--- config.mk ---
export PLATFORM = asap7
export DESIGN_NAME = fetch_unit_flat
export DESIGN_NICKNAME = d
export VERILOG_FILES = /design/src/rtl/cpu_pkg.sv /design/src/rtl/fetch_unit_if.sv /design/src/rtl/if_id_reg.sv /design/src/rtl/fetch_unit.sv /design/src/flat_wrapper.sv
export SDC_FILE = /design/constraint.sdc
export NUM_CORES = 1
export LEC_CHECK = 0
export BUFFER_PORTS_ARGS = -buffer_cell BUFx2_ASAP7_75t_R
export CAP_MARGIN = 10
export CORE_AREA = 1 1 23.2 23.4
export CORNER = BC
export CTS_BUF_LIST = BUFx2_ASAP7_75t_R BUFx4_ASAP7_75t_R BUFx8_ASAP7_75t_R
export DETAILED_ROUTE_END_ITERATION = 6
export DIE_AREA = 0 0 24.2 24.4
export GPL_ROUTABILITY_DRIVEN = 0
export PLACE_DENSITY = 0.55
export SLEW_MARGIN = 15
export SYNTH_ARGS = -nofsm -noshare
export SYNTH_HDL_FRONTEND = slang
export SYNTH_HIERARCHICAL = 1
export SYNTH_MINIMUM_KEEP_SIZE = 0
export SYNTH_SLANG_ARGS = --single-unit
--- constraint.sdc ---
# times in ps, capacitances in fF
create_clock -name clk -period 310 [get_ports clk]
set_clock_uncertainty 15 [all_clocks]
set_input_delay 62 -clock clk [delete_from_list [all_inputs] [get_ports clk]]
set_output_delay 62 -clock clk [all_outputs]
set_load 0.5 [all_outputs]
--- src/rtl/cpu_pkg.sv ---
// Shared CPU-wide constants and the fetch-stage state encoding.
package cpu_pkg;

  localparam int          CPU_XLEN      = 32;
  localparam logic [31:0] CPU_RESET_PC  = 32'h0000_0000;
  localparam logic [31:0] CPU_NOP_INSTR = 32'h0000_0013;

  typedef enum logic [1:0] {
    FETCH = 2'd0,
    DROP  = 2'd1,
    HOLD  = 2'd2
  } fetch_state_e;

endpackage

--- src/rtl/fetch_unit_if.sv ---
// Instruction-memory request/response bus between the fetch stage and imem.
interface fetch_unit_if #(
  parameter int XLEN = cpu_pkg::CPU_XLEN
);
  logic            imem_req;
  logic [XLEN-1:0] imem_addr;
  logic            imem_ready;
  logic [XLEN-1:0] imem_rdata;

  modport master (output imem_req, output imem_addr, input imem_ready, input imem_rdata);
  modport slave  (input imem_req, input imem_addr, output imem_ready, output imem_rdata);
endinterface

--- src/rtl/if_id_reg.sv ---
// Generic stage register holding {pc, instr, valid}; flush overrides any write.
module if_id_reg #(
  parameter int               WIDTH       = 32,
  parameter logic [WIDTH-1:0] RESET_INSTR = '0
) (
  input  logic             clk,
  input  logic             reset_n,
  input  logic             we_i,
  input  logic             flush_i,
  input  logic [WIDTH-1:0] pc_i,
  input  logic [WIDTH-1:0] instr_i,
  output logic [WIDTH-1:0] pc_o,
  output logic [WIDTH-1:0] instr_o,
  output logic             valid_o
);

  logic [WIDTH-1:0] pc_q;
  logic [WIDTH-1:0] instr_q;
  logic             valid_q;

  // pc is left untouched on flush: it is meaningless once valid drops.
  always_ff @(posedge clk or negedge reset_n) begin
    if (!reset_n) begin
      pc_q    <= '0;
      instr_q <= RESET_INSTR;
      valid_q <= 1'b0;
    end else if (flush_i) begin
      instr_q <= RESET_INSTR;
      valid_q <= 1'b0;
    end else if (we_i) begin
      pc_q    <= pc_i;
      instr_q <= instr_i;
      valid_q <= 1'b1;
    end
  end

  assign pc_o    = pc_q;
  assign instr_o = instr_q;
  assign valid_o = valid_q;

endmodule

--- src/rtl/fetch_unit.sv ---
// Instruction-fetch stage: PC, imem handshake with redirect-while-waiting,
// one-entry skid buffer for load-use stalls, and the IF/ID register.
module fetch_unit
  import cpu_pkg::*;
#(
  parameter int            XLEN      = CPU_XLEN,
  parameter logic [XLEN-1:0] RESET_PC  = XLEN'(CPU_RESET_PC),
  parameter logic [XLEN-1:0] NOP_INSTR = XLEN'(CPU_NOP_INSTR)
) (
  input  logic             clk,
  input  logic             reset_n,
  input  logic             mux_to_pc,
  input  logic [XLEN-1:0]  branch_target,
  input  logic             IF_Flush,
  input  logic             stall,
  fetch_unit_if.master     imem,
  output logic [XLEN-1:0]  if_id_pc,
  output logic [XLEN-1:0]  if_id_instr,
  output logic             if_id_valid
);

  fetch_state_e    state_q, state_d;
  logic [XLEN-1:0] pc_q, pc_d;
  logic [XLEN-1:0] pending_q, pending_d;
  logic [XLEN-1:0] skid_pc_q, skid_pc_d;
  logic [XLEN-1:0] skid_instr_q, skid_instr_d;

  logic            ifid_we;
  logic [XLEN-1:0] ifid_pc_d;
  logic [XLEN-1:0] ifid_instr_d;
  logic [XLEN-1:0] pc_plus4;

  assign pc_plus4 = pc_q + XLEN'(4);

  always_ff @(posedge clk or negedge reset_n) begin
    if (!reset_n) begin
      state_q      <= FETCH;
      pc_q         <= RESET_PC;
      pending_q    <= '0;
      skid_pc_q    <= '0;
      skid_instr_q <= NOP_INSTR;
    end else begin
      state_q      <= state_d;
      pc_q         <= pc_d;
      pending_q    <= pending_d;
      skid_pc_q    <= skid_pc_d;
      skid_instr_q <= skid_instr_d;
    end
  end

  always_comb begin
    state_d      = state_q;
    pc_d         = pc_q;
    pending_d    = pending_q;
    skid_pc_d    = skid_pc_q;
    skid_instr_d = skid_instr_q;
    ifid_we      = 1'b0;
    ifid_pc_d    = pc_q;
    ifid_instr_d = imem.imem_rdata;

    unique case (state_q)
      FETCH: begin
        if (imem.imem_ready) begin
          if (mux_to_pc) begin
            pc_d = branch_target;
          end else if (stall) begin
            skid_pc_d    = pc_q;
            skid_instr_d = imem.imem_rdata;
            pc_d         = pc_plus4;
            state_d      = HOLD;
          end else begin
            ifid_we = 1'b1;
            pc_d    = pc_plus4;
          end
        end else if (mux_to_pc) begin
          // The outstanding request cannot be withdrawn; park the target.
          pending_d = branch_target;
          state_d   = DROP;
        end
      end

      DROP: begin
        if (imem.imem_ready) begin
          pc_d    = mux_to_pc ? branch_target : pending_q;
          state_d = FETCH;
        end else if (mux_to_pc) begin
          pending_d = branch_target;
        end
      end

      HOLD: begin
        if (mux_to_pc) begin
          pc_d    = branch_target;
          state_d = FETCH;
        end else if (!stall) begin
          ifid_we      = 1'b1;
          ifid_pc_d    = skid_pc_q;
          ifid_instr_d = skid_instr_q;
          state_d      = FETCH;
        end
      end

      default: begin
        state_d = FETCH;
      end
    endcase
  end

  // Request drops combinationally with reset so an in-flight fetch is abandoned at once.
  assign imem.imem_req  = reset_n && (state_q != HOLD);
  assign imem.imem_addr = pc_q;

  if_id_reg #(
    .WIDTH      (XLEN),
    .RESET_INSTR(NOP_INSTR)
  ) u_if_id_reg (
    .clk     (clk),
    .reset_n (reset_n),
    .we_i    (ifid_we),
    .flush_i (IF_Flush),
    .pc_i    (ifid_pc_d),
    .instr_i (ifid_instr_d),
    .pc_o    (if_id_pc),
    .instr_o (if_id_instr),
    .valid_o (if_id_valid)
  );

endmodule

--- src/flat_wrapper.sv ---
// flat-port wrapper written by rule: the top's interface ports become plain ports
module fetch_unit_flat import cpu_pkg::*;
#(
  parameter int            XLEN      = CPU_XLEN,
  parameter logic [XLEN-1:0] RESET_PC  = XLEN'(CPU_RESET_PC),
  parameter logic [XLEN-1:0] NOP_INSTR = XLEN'(CPU_NOP_INSTR)
)
  (clk, reset_n, mux_to_pc, branch_target, IF_Flush, stall, if_id_pc, if_id_instr, if_id_valid, imem_imem_req, imem_imem_addr, imem_imem_ready, imem_imem_rdata);
  fetch_unit_if #(.XLEN(XLEN)) imem_i ();
  input  logic clk;
  input  logic reset_n;
  input  logic mux_to_pc;
  input  logic [XLEN-1:0] branch_target;
  input  logic IF_Flush;
  input  logic stall;
  output logic [XLEN-1:0] if_id_pc;
  output logic [XLEN-1:0] if_id_instr;
  output logic if_id_valid;
  output wire logic [$bits(imem_i.imem_req)-1:0] imem_imem_req;
  output wire logic [$bits(imem_i.imem_addr)-1:0] imem_imem_addr;
  input wire logic [$bits(imem_i.imem_ready)-1:0] imem_imem_ready;
  input wire logic [$bits(imem_i.imem_rdata)-1:0] imem_imem_rdata;
  assign imem_imem_req = imem_i.imem_req;
  assign imem_imem_addr = imem_i.imem_addr;
  assign imem_i.imem_ready = imem_imem_ready;
  assign imem_i.imem_rdata = imem_imem_rdata;
  fetch_unit #(.XLEN(XLEN), .RESET_PC(RESET_PC), .NOP_INSTR(NOP_INSTR)) u_core (.clk(clk), .reset_n(reset_n), .mux_to_pc(mux_to_pc), .branch_target(branch_target), .IF_Flush(IF_Flush), .stall(stall), .imem(imem_i), .if_id_pc(if_id_pc), .if_id_instr(if_id_instr), .if_id_valid(if_id_valid));
endmodule
* After elaboration in Yosys (flattened, before gate mapping)
Index checks and enable logic that the tools add are counted.
Storage, ports and cells: flip-flop bits (word level) 195, input bits 70, output and inout bits 98
Operators by class: add/sub/neg operators 1, eq/ne operators 10, muxes and demuxes 28, bitwise operators 3, reductions and logical operators 10
Operators with widths (count):
- $mux W32 | 13
- $pmux W32 S3 | 1
- $add A32 B3 Y32 const B | 1
- $mux W2 | 7
- $ne A3 B3 Y1 const B | 4
- $ne A2 B2 Y1 const B | 4
- $pmux W2 S3 | 1
- $mux W1 | 5
- $reduce_and A5 Y1 | 1
- $reduce_and A2 Y1 | 2
- $reduce_and A4 Y1 | 1
- $not A1 Y1 | 3
- $reduce_and A3 Y1 | 1
- $reduce_bool A3 Y1 | 1
- $eq A2 B1 Y1 const B | 1
- $eq A2 B2 Y1 const B | 1
- $logic_not A2 Y1 | 1
- $pmux W1 S2 | 1
- $reduce_bool A2 Y1 | 1
- $reduce_or A2 Y1 | 1
- $logic_and A1 B1 Y1 | 1

* Longest topological paths before layout
Gate-level depths: netlist of the first run.
depth after elaboration 6, mapped depth 10, depth with buffers taken out 7

* Modules after synthesis
The synthesis of the first run kept the hierarchy.
By module, submodules not included:
- fetch_unit | times used 1, cells an instance 834, area an instance 113.141 µm², sequential area each 49.280 µm²
- if_id_reg | times used 1, cells an instance 285, area an instance 42.705 µm², sequential area each 24.640 µm²

* Least setup slack after synthesis of the first run
Ideal clock, no wire load.
path type input port to flip-flop, start point input mux_to_pc, end point register u_core.u_if_id_reg.pc_q[31], in the netlist u_core/u_if_id_reg/pc_o[31], library setup time 14.8 ps, arrival 241.9 ps, required time 280.2 ps, setup slack 38.3 ps, cell stages on the path 9, cells stage by stage BUFx2 -> INVx1 -> BUFx2 -> AND4x1 -> BUFx3 -> BUFx2 -> OA21x2 -> AND3x1 -> AO21x1
RTL lines:
- from (decl) | RTL line flat_wrapper.sv:12 | input logic mux_to_pc;
- $mux W32 | RTL line fetch_unit.sv:92 | if (mux_to_pc) begin
- $mux W32 | RTL line fetch_unit.sv:61 | unique case (state_q)
- via u_core.ifid_pc_d[31] | RTL line fetch_unit.sv:29 | logic [XLEN-1:0] ifid_pc_d;
- to (signal assigned) | RTL line if_id_reg.sv:31 | pc_q <= pc_i;
- to (decl) | RTL line if_id_reg.sv:17 | logic [WIDTH-1:0] pc_q;
The timed path passes the listed nets, and every way through them passes these cells. A chain may end at the register's enable or synchronous reset.

* Worst setup path after layout of the first run
start point register u_core.state_q[0], end point register u_core.pc_q[16], in the netlist u_core/imem.imem_addr[16]
On the way: longest elaborated chain between the ends 3
Ends and longest elaborated chain:
- from (decl) | RTL line fetch_unit.sv:22 | fetch_state_e state_q, state_d;
- from (signal assigned) | RTL line fetch_unit.sv:43 | state_q <= state_d;
- $eq A2 B2 Y1 (tied with other cells) | RTL line fetch_unit.sv:61
- $ne A2 B2 Y1 (no source line) / $reduce_bool A3 Y1 (equally long branches)
- $reduce_and A4 Y1 (no source line)
- to (signal assigned) | RTL line fetch_unit.sv:44 | pc_q <= pc_d;
- to (decl) | RTL line fetch_unit.sv:23 | logic [XLEN-1:0] pc_q, pc_d;
Several ways; a longest one is shown, not always the timed one.

==> results of run 1 <==
-- cell usage after synthesis, drive strengths merged --
cell       count
AND2          11
AND3          58
AND4           5
AO21         155
AO22           1
AO221          2
AO222          1
AO32           1
AO33           9
AOI21         10
AOI22         24
AOI221         2
BUF           84
DFFASRHQN    195
INV          132
NAND2        119
NAND3          1
NOR2         103
NOR3           2
OA21          73
OA211         36
OA22           2
OA31           2
OA33           2
OAI21         10
OR2            9
OR3           40
OR4           19
OR5            6
TIEHI          2
XNOR2          2
XOR2           1
-- area by class of cell --
type,instances,area [um2]
Fill cell,2426,308.3
Sequential cell,195,73.92
Multi-Input combinational cell,706,68.70
Timing Repair Buffer,202,15.79
Tie cell,195,8.529
Inverter,132,5.847
Tap cell,164,4.782
Clock buffer,20,3.397
Clock inverter,12,0.9477
-- how the worst max path moves through the flow --
stage | from | endpoint | slack [ps] | depth (start not counted)
final | u_core/state_q[0] | u_core/imem.imem_addr[16] | 42 | 6
after global routing | u_core/state_q[0] | u_core/imem.imem_addr[16] | 36 | 6
after CTS | u_core/state_q[0] | u_core/imem.imem_addr[16] | 43 | 6
after detailed placement | mux_to_pc | u_core/u_if_id_reg/instr_o[21] | 23 | 6
after global placement | mux_to_pc | u_core/u_if_id_reg/instr_o[14] | 29 | 6
after floorplan | mux_to_pc | u_core/u_if_id_reg/pc_o[31] | 38 | 9
-- per-stage QoR --
step	cell area, um2	util	power [W]
finish	181.9	0.3711	0.002701
CTS	181.9	0.3711	0.002724
global route	181.9	0.3711	0.002806
floorplan	164.3	-	0.001830
global placement	177.6	0.3623	0.002062
detailed placement	177.6	0.3623	0.002067
-- report_power, final --
group | internal, W | total (W) | switching, W
logic | 0.000425 | 0.000815 | 0.000390
registers | 0.00106 | 0.00123 | 0.000170
clock network | 0.000301 | 0.000656 | 0.000355
-- flip-flops by register name, summed over array words and instances (netlist names) --
register / flops
u_core/skid_pc_q: 32
u_core/u_if_id_reg/instr_o: 32
u_core/u_if_id_reg/pc_o: 32
u_core/imem.imem_addr: 32
u_core/u_if_id_reg/valid_o: 1
u_core/skid_instr_q: 32
u_core/state_q: 2
u_core/pending_q: 32
-- per-layer routing --
layer | global-route usage | vias up
M2 | 0.1874 | 6310
M7 | 0 | -
M6 | 0 | 0
M3 | 0.1360 | 581
M5 | 0.02046 | 2
M1 | - | 4223
M4 | 0.02975 | 104
-- cells by family (layout without fill, tap and decap cells) --
group,Yosys count,in the layout,synth area share
AO/OA/AOI/OAI,330,330,0.2223
XOR/XNOR,3,3,0.003087
buffers and inverters,216,366,0.08495
flip-flops,195,195,0.4743
other,2,195,0.0005613
AND/OR/NAND/NOR,373,373,0.2148
-- worst max-delay path: stages (launching register included) --
cell         delay [ps]
DFFASRHQNx1          72
INVx1                39
AND3x1               50
BUFx3                29
AOI22x1              12
AO21x1               20
AOI22x1              11
==> results.md, run 1 <==
- Initial Utilization: 0.3179
- Pre-CTS WS: 23.03 ps
- Synth cell types: 42
- Routed wire length: 3622 um
- Worst path required time: 333 ps
- Die width: 24.20 um
- Fin cells: 1626
- First-pass GRT wire length: 5558 um
- Post-Syn Area: 155.8 um2
- Status: finished, final reports clean
- Max Root-Sink Buffers: 2
- DIE HEIGHT: 24.40 um
- WL M4: 302 um
- Worst Path Max Fanout: 13
- Layout area overhead: 16.73%
- Hold WC Path Type: input pin to flop
- Hold Worst Slack: 6.719 ps
- Fin Setup TNS: 0 ps
- IO Port Bufs: 167
- Number of CTS-inserted buffers: 17
- GRT overflow: 0
- Clock slew at reported path FFs: 16 ps
- Final worst slack: 42.41 ps
- I/O Pins: 168
- Clock Latency Late Sink: 53 ps
- Least-Margin Pin Slew: 153.5 ps
- Slew headroom: 0.5202
- Worst Setup Start Kind: flop
- Reg2Reg Depth: 6
- Cell taking the most area after synthesis: DFFASRHQNx1
- Share of cells above drive strength 1: 0.2750
- Kind of critical path: flop to flop
- WL M2: 1561 um
- Iteration-0 DRC Markers: 294
- Top-area cell type share of the netlist area: 0.4743
- Routed WL per cell: 2.228 um
- Count of final hold-check violations: 0
- Post-route DRC: 0
- Vias: 11220
- Vias in the first global route: 9837
- Routed wl M3: 1651 um
- CTS sink count: 195
- CP Capture Type: flop
- Syn Inst Count: 1119
- Row cnt: 82
- Yosys warning count: 34
- DP Cell Count: 1594
- Post-DP HPWL: 2626 um
- Avg Inst Size Synth: 0.1393 um2
- Clock root cell: BUFx8
- Clock period minus worst slack: 267.6 ps
- F_max: 3737 MHz
- Post-route ant nets: 0
- Peak VDD IR: 3.790 mV
- Final nets: 1519
- Critical path arrival: 291 ps
- #FFs+latches synth: 195
- RSZ-0062 raised after global routing: no
- WHS Endpoint: u_core/pending_q[19]
- Post-CTS Resized: 0
- CTS tree: done
- Post-CTS setup buffers: 0
- Pin count of the biggest net entering global routing: 86
- First-pass DRT Iterations: 4
- Post-CTS Hold Buffers: 0
- H-tree depth: 4
- Die Area: 590.5 um2
- Total GRT Usage: 0.07561
- Min-Delay Path Depth: 2
- HP Start: branch_target[19]
- Worst R2R Setup Slack: 42 ps
- Synth area leaders: DFFASRHQNx1, AO21x1, NAND2x1
- Final period utilization: 0.8632
- Max Slew Vio Count: 0
- Vias per inst: 6.900
- PwrDens: 14850 nW/um2
- Most frequent cells in the layout: DFFASRHQNx1, TIEHIx1, BUFx2
- Final setup viols: 0
- Worst R2R End: u_core/imem.imem_addr[16]
- Max-cap violation count: 0
- ANT cells: 0
- Seq/Total Area, Yosys: 0.4743
- Placeable Area: 490.2 um2
- Critical R2R Launch: u_core/state_q[0]
- Pleak: 84.90 nW
Note: power is estimated with default switching activity, not from simulation.
==> inputs of run 2 (changes only) <==
Clock period 310 ps to 280 ps, I/O delays scaled along.
==> results.md, run 2 (synthesis results as in run 1) <==
- Pleak: 89.01 nW (was 84.90 nW)
- Slowest CP cell: DFFASRHQNx1 (unchanged)
- First-pass DRT Iterations: 4 (unchanged)
- Kind of critical path: flop to flop (unchanged)
- Share of cells above drive strength 1: 0.3054 (was 0.2750)
- PwrDens: 16210 nW/um2 (was 14850 nW/um2)
- Final setup viols: 0 (unchanged)
- GRT overflow: 0 (unchanged)
- Total GRT Usage: 0.07540 (was 0.07561)
- Final nets: 1583 (was 1519)
- CTS tree: done (unchanged)
- Fin Setup TNS: 0 ps (unchanged)
- CP peak stage delay: 43 ps (was 72 ps)
- Vias: 11388 (was 11220)
- Max Slew Vio Count: 0 (unchanged)
- Pin count of the biggest net entering global routing: 120 (was 86)
- Most frequent cells in the layout: BUFx2, DFFASRHQNx1, TIEHIx1 (was DFFASRHQNx1, TIEHIx1, BUFx2)
- Worst Path Max Fanout: 35 (was 13)
- First-pass GRT wire length: 5605 um (was 5558 um)
- Critical path arrival: 283 ps (was 291 ps)
- Most common cell after layout, fill and taps aside: BUFx2
- Max-cap violation count: 0 (unchanged)
- Hold WC Path Type: input pin to flop (unchanged)
- Clock root cell: BUFx8 (unchanged)
- I/O Pins: 168 (unchanged)
- Vias per inst: 6.738 (was 6.900)
- Clock Latency Late Sink: 52 ps (was 53 ps)
- RSZ-0062 raised after global routing: no (unchanged)
- Post-route DRC: 0 (unchanged)
- Post-DP HPWL: 2622 um (was 2626 um)
- IO Port Bufs: 167 (unchanged)
- Vias in the first global route: 10175 (was 9837)
- Die Area: 590.5 um2 (unchanged)
- Min-Delay Path Depth: 2 (unchanged)
- Pre-CTS WS: 16.44 ps (was 23.03 ps)
- Worst path required time: 312 ps (was 333 ps)
- Count of final hold-check violations: 0 (unchanged)
- Slew headroom: 0.2423 (was 0.5202)
- CP Capture Type: flop (unchanged)
- Iteration-0 DRC Markers: 321 (was 294)
- Max Root-Sink Buffers: 2 (unchanged)
- Least-Margin Pin Slew: 242.5 ps (was 153.5 ps)
- Final period utilization: 0.8957 (was 0.8632)
- Die width: 24.20 um (unchanged)
- Layout area overhead: 20.32% (was 16.73%)
- Status: finished, final reports clean (unchanged)
- FF+latch area: 73.92 um2 (unchanged)
- Initial Utilization: 0.3179 (unchanged)
- Hold Worst Slack: 4.010 ps (was 6.719 ps)
- DIE HEIGHT: 24.40 um (unchanged)
- Number of CTS-inserted buffers: 17 (unchanged)
- Peak VDD IR: 4.271 mV (was 3.790 mV)
- H-tree depth: 4 (unchanged)
- Reg2Reg Depth: 6 (unchanged)
- Fill cells: 2396 (was 2426)
- Final worst slack: 29.19 ps (was 42.41 ps)
- Clock slew at reported path FFs: 15 ps (was 16 ps)
- Post-route ant nets: 0 (unchanged)
- Routed WL per cell: 2.133 um (was 2.228 um)
- ANT cells: 0 (unchanged)
- Row cnt: 82 (unchanged)
- Placeable Area: 490.2 um2 (unchanged)
- Clock period minus worst slack: 250.8 ps (was 267.6 ps)
- CTS sink count: 195 (unchanged)
- Worst Setup Start Kind: flop (unchanged)
- CP cell instances: BUFx3 -> NAND2x1 -> AND4x1 -> BUFx6f -> NAND2x2 -> AO21x2 (was INVx1 -> AND3x1 -> BUFx3 -> AOI22x1 -> AO21x1 -> AOI22x1)
- Post-CTS Resized: 0 (unchanged)
- F_max: 3987 MHz (was 3737 MHz)
- Routed wire length: 3605 um (was 3622 um)
- DP Cell Count: 1601 (was 1594)
- Fin cells: 1690 (was 1626)
- Area of the multi-input gates: 68.70 um2 (unchanged)
==> run 2: cell types whose count changed in the layout (fill, tap and decap cells not counted), sizes merged <==
cell | previous run | this run
CKINVDC | 0 | 1
BUF | 222 | 287
INV | 144 | 142
==> run 2: routing by layer <==
layer	GRT usage	wire length, um
M3	0.1418	1663
M7	0	0
M2	0.1828	1562
M4	0.02535	273
M6	0	0
M5	0.02129	105
==> run 2: final timing paths <==
path	from	end	slack, ps
hold / removal	branch_target[29]	u_core/pending_q[29]	4
setup / recovery	u_core/state_q[1]	u_core/u_if_id_reg/pc_o[12]	29
min in group asynchronous	reset_n	u_core/u_if_id_reg/instr_o[18]	16
setup reg to reg	u_core/state_q[1]	u_core/u_if_id_reg/pc_o[12]	29
hold reg to reg	u_core/pending_q[18]	u_core/pending_q[18]	23
max in group asynchronous	reset_n	u_core/pending_q[31]	137
==> run 2: what timing repair did <==
item	CTS	global route
setup buffers	0	0
hold buffers	49	8
hold endpoints to repair	53	8
==> run 2: layout make-up <==
cell class,instances,share of cell area
clock buffers,21,0.01959
clock inverters,11,0.005832
inverters,132,0.03118
multi-input cells,706,0.3664
flip-flops and latches,195,0.3942
well taps,164,0.02550
tie cells,195,0.04549
repair buffers,266,0.1118
==> run 2: worst max-delay path, delay by kind of cell, from the launching register on <==
| kind | cells | cell delay [ps] |
|---|---|---|
| AOI/OAI and AO/OA | 1 | 30 |
| buffers and inverters | 2 | 53 |
| DFF | 1 | 43 |
| and+or+nand+nor | 3 | 89 |
==> run 2: metrics by stage <==
| step | utilization | power (W) | instance area [um2] |
|---|---|---|---|
| 3_3_place_gp | 0.3643 | 0.002294 | 178.6 |
| 6_report | 0.3825 | 0.003039 | 187.5 |
| 4_1_cts | 0.3814 | 0.003068 | 186.9 |
| 5_1_grt | 0.3825 | 0.003159 | 187.5 |
| 3_5_place_dp | 0.3643 | 0.002299 | 178.6 |
| 2_1_floorplan | - | 0.002027 | 164.3 |
==> run 2: report_power, final <==
part           internal, W  switching (W)
clock             0.000360       0.000391
combinational     0.000490       0.000443
sequential         0.00117       0.000181
==> inputs of run 3 (changes only) <==
Settings changed: RECOVER_POWER set to 50.
==> results.md, run 3 (synthesis results as in run 1) <==
- Placeable Area: 490.2 um2 (unchanged)
- Pre-CTS WS: 16.44 ps (unchanged)
- Layout area overhead: 20.12% (was 20.32%)
- Routed wire length: 3605 um (unchanged)
- Fin cells: 1690 (unchanged)
- Vias: 11383 (was 11388)
- Total GRT Usage: 0.07540 (unchanged)
- Reg2Reg Depth: 6 (unchanged)
- Post-DP HPWL: 2622 um (unchanged)
- Number of CTS-inserted buffers: 17 (unchanged)
- Max Root-Sink Buffers: 2 (unchanged)
- CTS sink count: 195 (unchanged)
- Final period utilization: 0.9193 (was 0.8957)
- ANT cells: 0 (unchanged)
- Die width: 24.20 um (unchanged)
- Initial Utilization: 0.3179 (unchanged)
- Final setup viols: 0 (unchanged)
- Post-route ant nets: 0 (unchanged)
- HP Start: branch_target[29] (unchanged)
- Max-cap violation count: 1 (was 0)
- Row cnt: 82 (unchanged)
- Fin Setup TNS: 0 ps (unchanged)
- Hold WC Path Type: input pin to flop (unchanged)
- DIE HEIGHT: 24.40 um (unchanged)
- Failing checks: max-capacitance violations, max-slew violations
- CP Capture Type: flop (unchanged)
- Worst R2R End: u_core/u_if_id_reg/pc_o[12] (unchanged)
- PwrDens: 16240 nW/um2 (was 16210 nW/um2)
- First-pass DRT Iterations: 4 (unchanged)
- Post-CTS Resized: 0 (unchanged)
- WHS Endpoint: u_core/pending_q[29] (unchanged)
- Clock root cell: BUFx8 (unchanged)
- Critical path arrival: 289 ps (was 283 ps)
- Worst Path Max Fanout: 35 (unchanged)
- Vias in the first global route: 10175 (unchanged)
- Slew headroom: -0.3726 (was 0.2423)
- F_max: 3885 MHz (was 3987 MHz)
- Kind of critical path: flop to flop (unchanged)
- GRT overflow: 0 (unchanged)
- DP Cell Count: 1601 (unchanged)
- Most frequent cells in the layout: BUFx2, DFFASRHQNx1, TIEHIx1 (unchanged)
- Routed WL per cell: 2.133 um (unchanged)
- RSZ-0062 raised after global routing: no (unchanged)
- Status: finished with violations (was finished, final reports clean)
- Max Slew Vio Count: 120 (was 0)
- Worst Setup Start Kind: flop (unchanged)
- Clock slew at reported path FFs: 15 ps (about the same)
- Post-route DRC: 0 (unchanged)
- Worst R2R Setup Slack: 23 ps (was 29 ps)
- Critical R2R Launch: u_core/state_q[1] (unchanged)
- Clock period minus worst slack: 257.4 ps (was 250.8 ps)
- Most common cell after layout, fill and taps aside: BUFx2 (unchanged)
- Least-Margin Pin Slew: 439.2 ps (was 242.5 ps)
- Routed wl M3: 1663 um (unchanged)
- I/O Pins: 168 (unchanged)
- CTS tree: done (unchanged)
- Peak VDD IR: 4.276 mV (was 4.271 mV)
- H-tree depth: 4 (unchanged)
- Pleak: 88.61 nW (was 89.01 nW)
- Final worst slack: 22.60 ps (was 29.19 ps)
- Count of final hold-check violations: 0 (unchanged)
- WL M4: 274 um (was 273 um)
- IO Port Bufs: 167 (unchanged)
- Top sig layer: M5 (unchanged)
- Total design power: 0.003040 W (was 0.003039 W)
- Final nets: 1583 (unchanged)
- Vias per inst: 6.736 (was 6.738)
- Clock Latency Late Sink: 52 ps (about the same)
- WL M2: 1562 um (unchanged)
- Post-CTS Hold Buffers: 49 (unchanged)
- Fill cells: 2400 (was 2396)
- Min-Delay Path Depth: 2 (unchanged)
- Share of cells above drive strength 1: 0.3054 (unchanged)
- Pin count of the biggest net entering global routing: 120 (unchanged)
- Post-CTS setup buffers: 0 (unchanged)
- First-pass GRT wire length: 5605 um (unchanged)
- Iteration-0 DRC Markers: 317 (was 321)
- Worst path required time: 312 ps (about the same)
- Die Area: 590.5 um2 (unchanged)
==> run 3: metal layers <==
layer	global-route usage	up-vias
M5	0.02129	0
M3	0.1418	588
M6	0	0
M7	0	-
M2	0.1828	6339
M1	-	4351
M4	0.02535	105
==> run 3: metrics by stage <==
step | hold WS (ps) | cell area, um2 | util
floorplan | 15.21 | 164.3 | -
CTS | 0.04165 | 186.9 | 0.3814
global route | 0.1179 | 187.2 | 0.3819
finish | 4.031 | 187.2 | 0.3819
global placement | 22.90 | 178.6 | 0.3643
detailed placement | 23.25 | 178.6 | 0.3643
==> run 3: where the power goes <==
part	leakage (nW)	internal, W	total (W)	switching, W
clock network	3.83	0.000360	0.000750	0.000391
registers	22.4	0.00118	0.00136	0.000181
logic	62.4	0.000488	0.000931	0.000443
total	88.6	0.00202	0.00304	0.00102
==> run 3: worst max-delay path by stage <==
stage / from / endpoint / slack, ps / cells after the start
CTS: u_core/state_q[0] / imem_imem_req / 30 / 4
finish: u_core/state_q[1] / u_core/u_if_id_reg/pc_o[12] / 23 / 6
global placement: mux_to_pc / u_core/u_if_id_reg/pc_o[11] / 17 / 6
floorplan: mux_to_pc / u_core/u_if_id_reg/pc_o[31] / 14 / 9
global route: u_core/state_q[1] / u_core/u_if_id_reg/pc_o[13] / 16 / 6
detailed placement: mux_to_pc / u_core/u_if_id_reg/pc_o[12] / 16 / 6
==> run 3: layout make-up <==
type	count	area [um2]	share of cell area
Multi-Input combinational cell	706	68.70	0.3670
Timing Repair Buffer	266	20.66	0.1104
Tap cell	164	4.782	0.02555
Tie cell	195	8.529	0.04556
Clock buffer	21	3.674	0.01963
Inverter	132	5.847	0.03123
Clock inverter	11	1.094	0.005841
Sequential cell	195	73.92	0.3949
==> run 3: worst max-delay path, stage by stage, from the launching register on <==
cell	delay (ps)
DFFASRHQNx1	43
BUFx2	28
NAND2x1	19
AND4x1	37
BUFx6f	29
NAND2x2	36
AO21x2	30
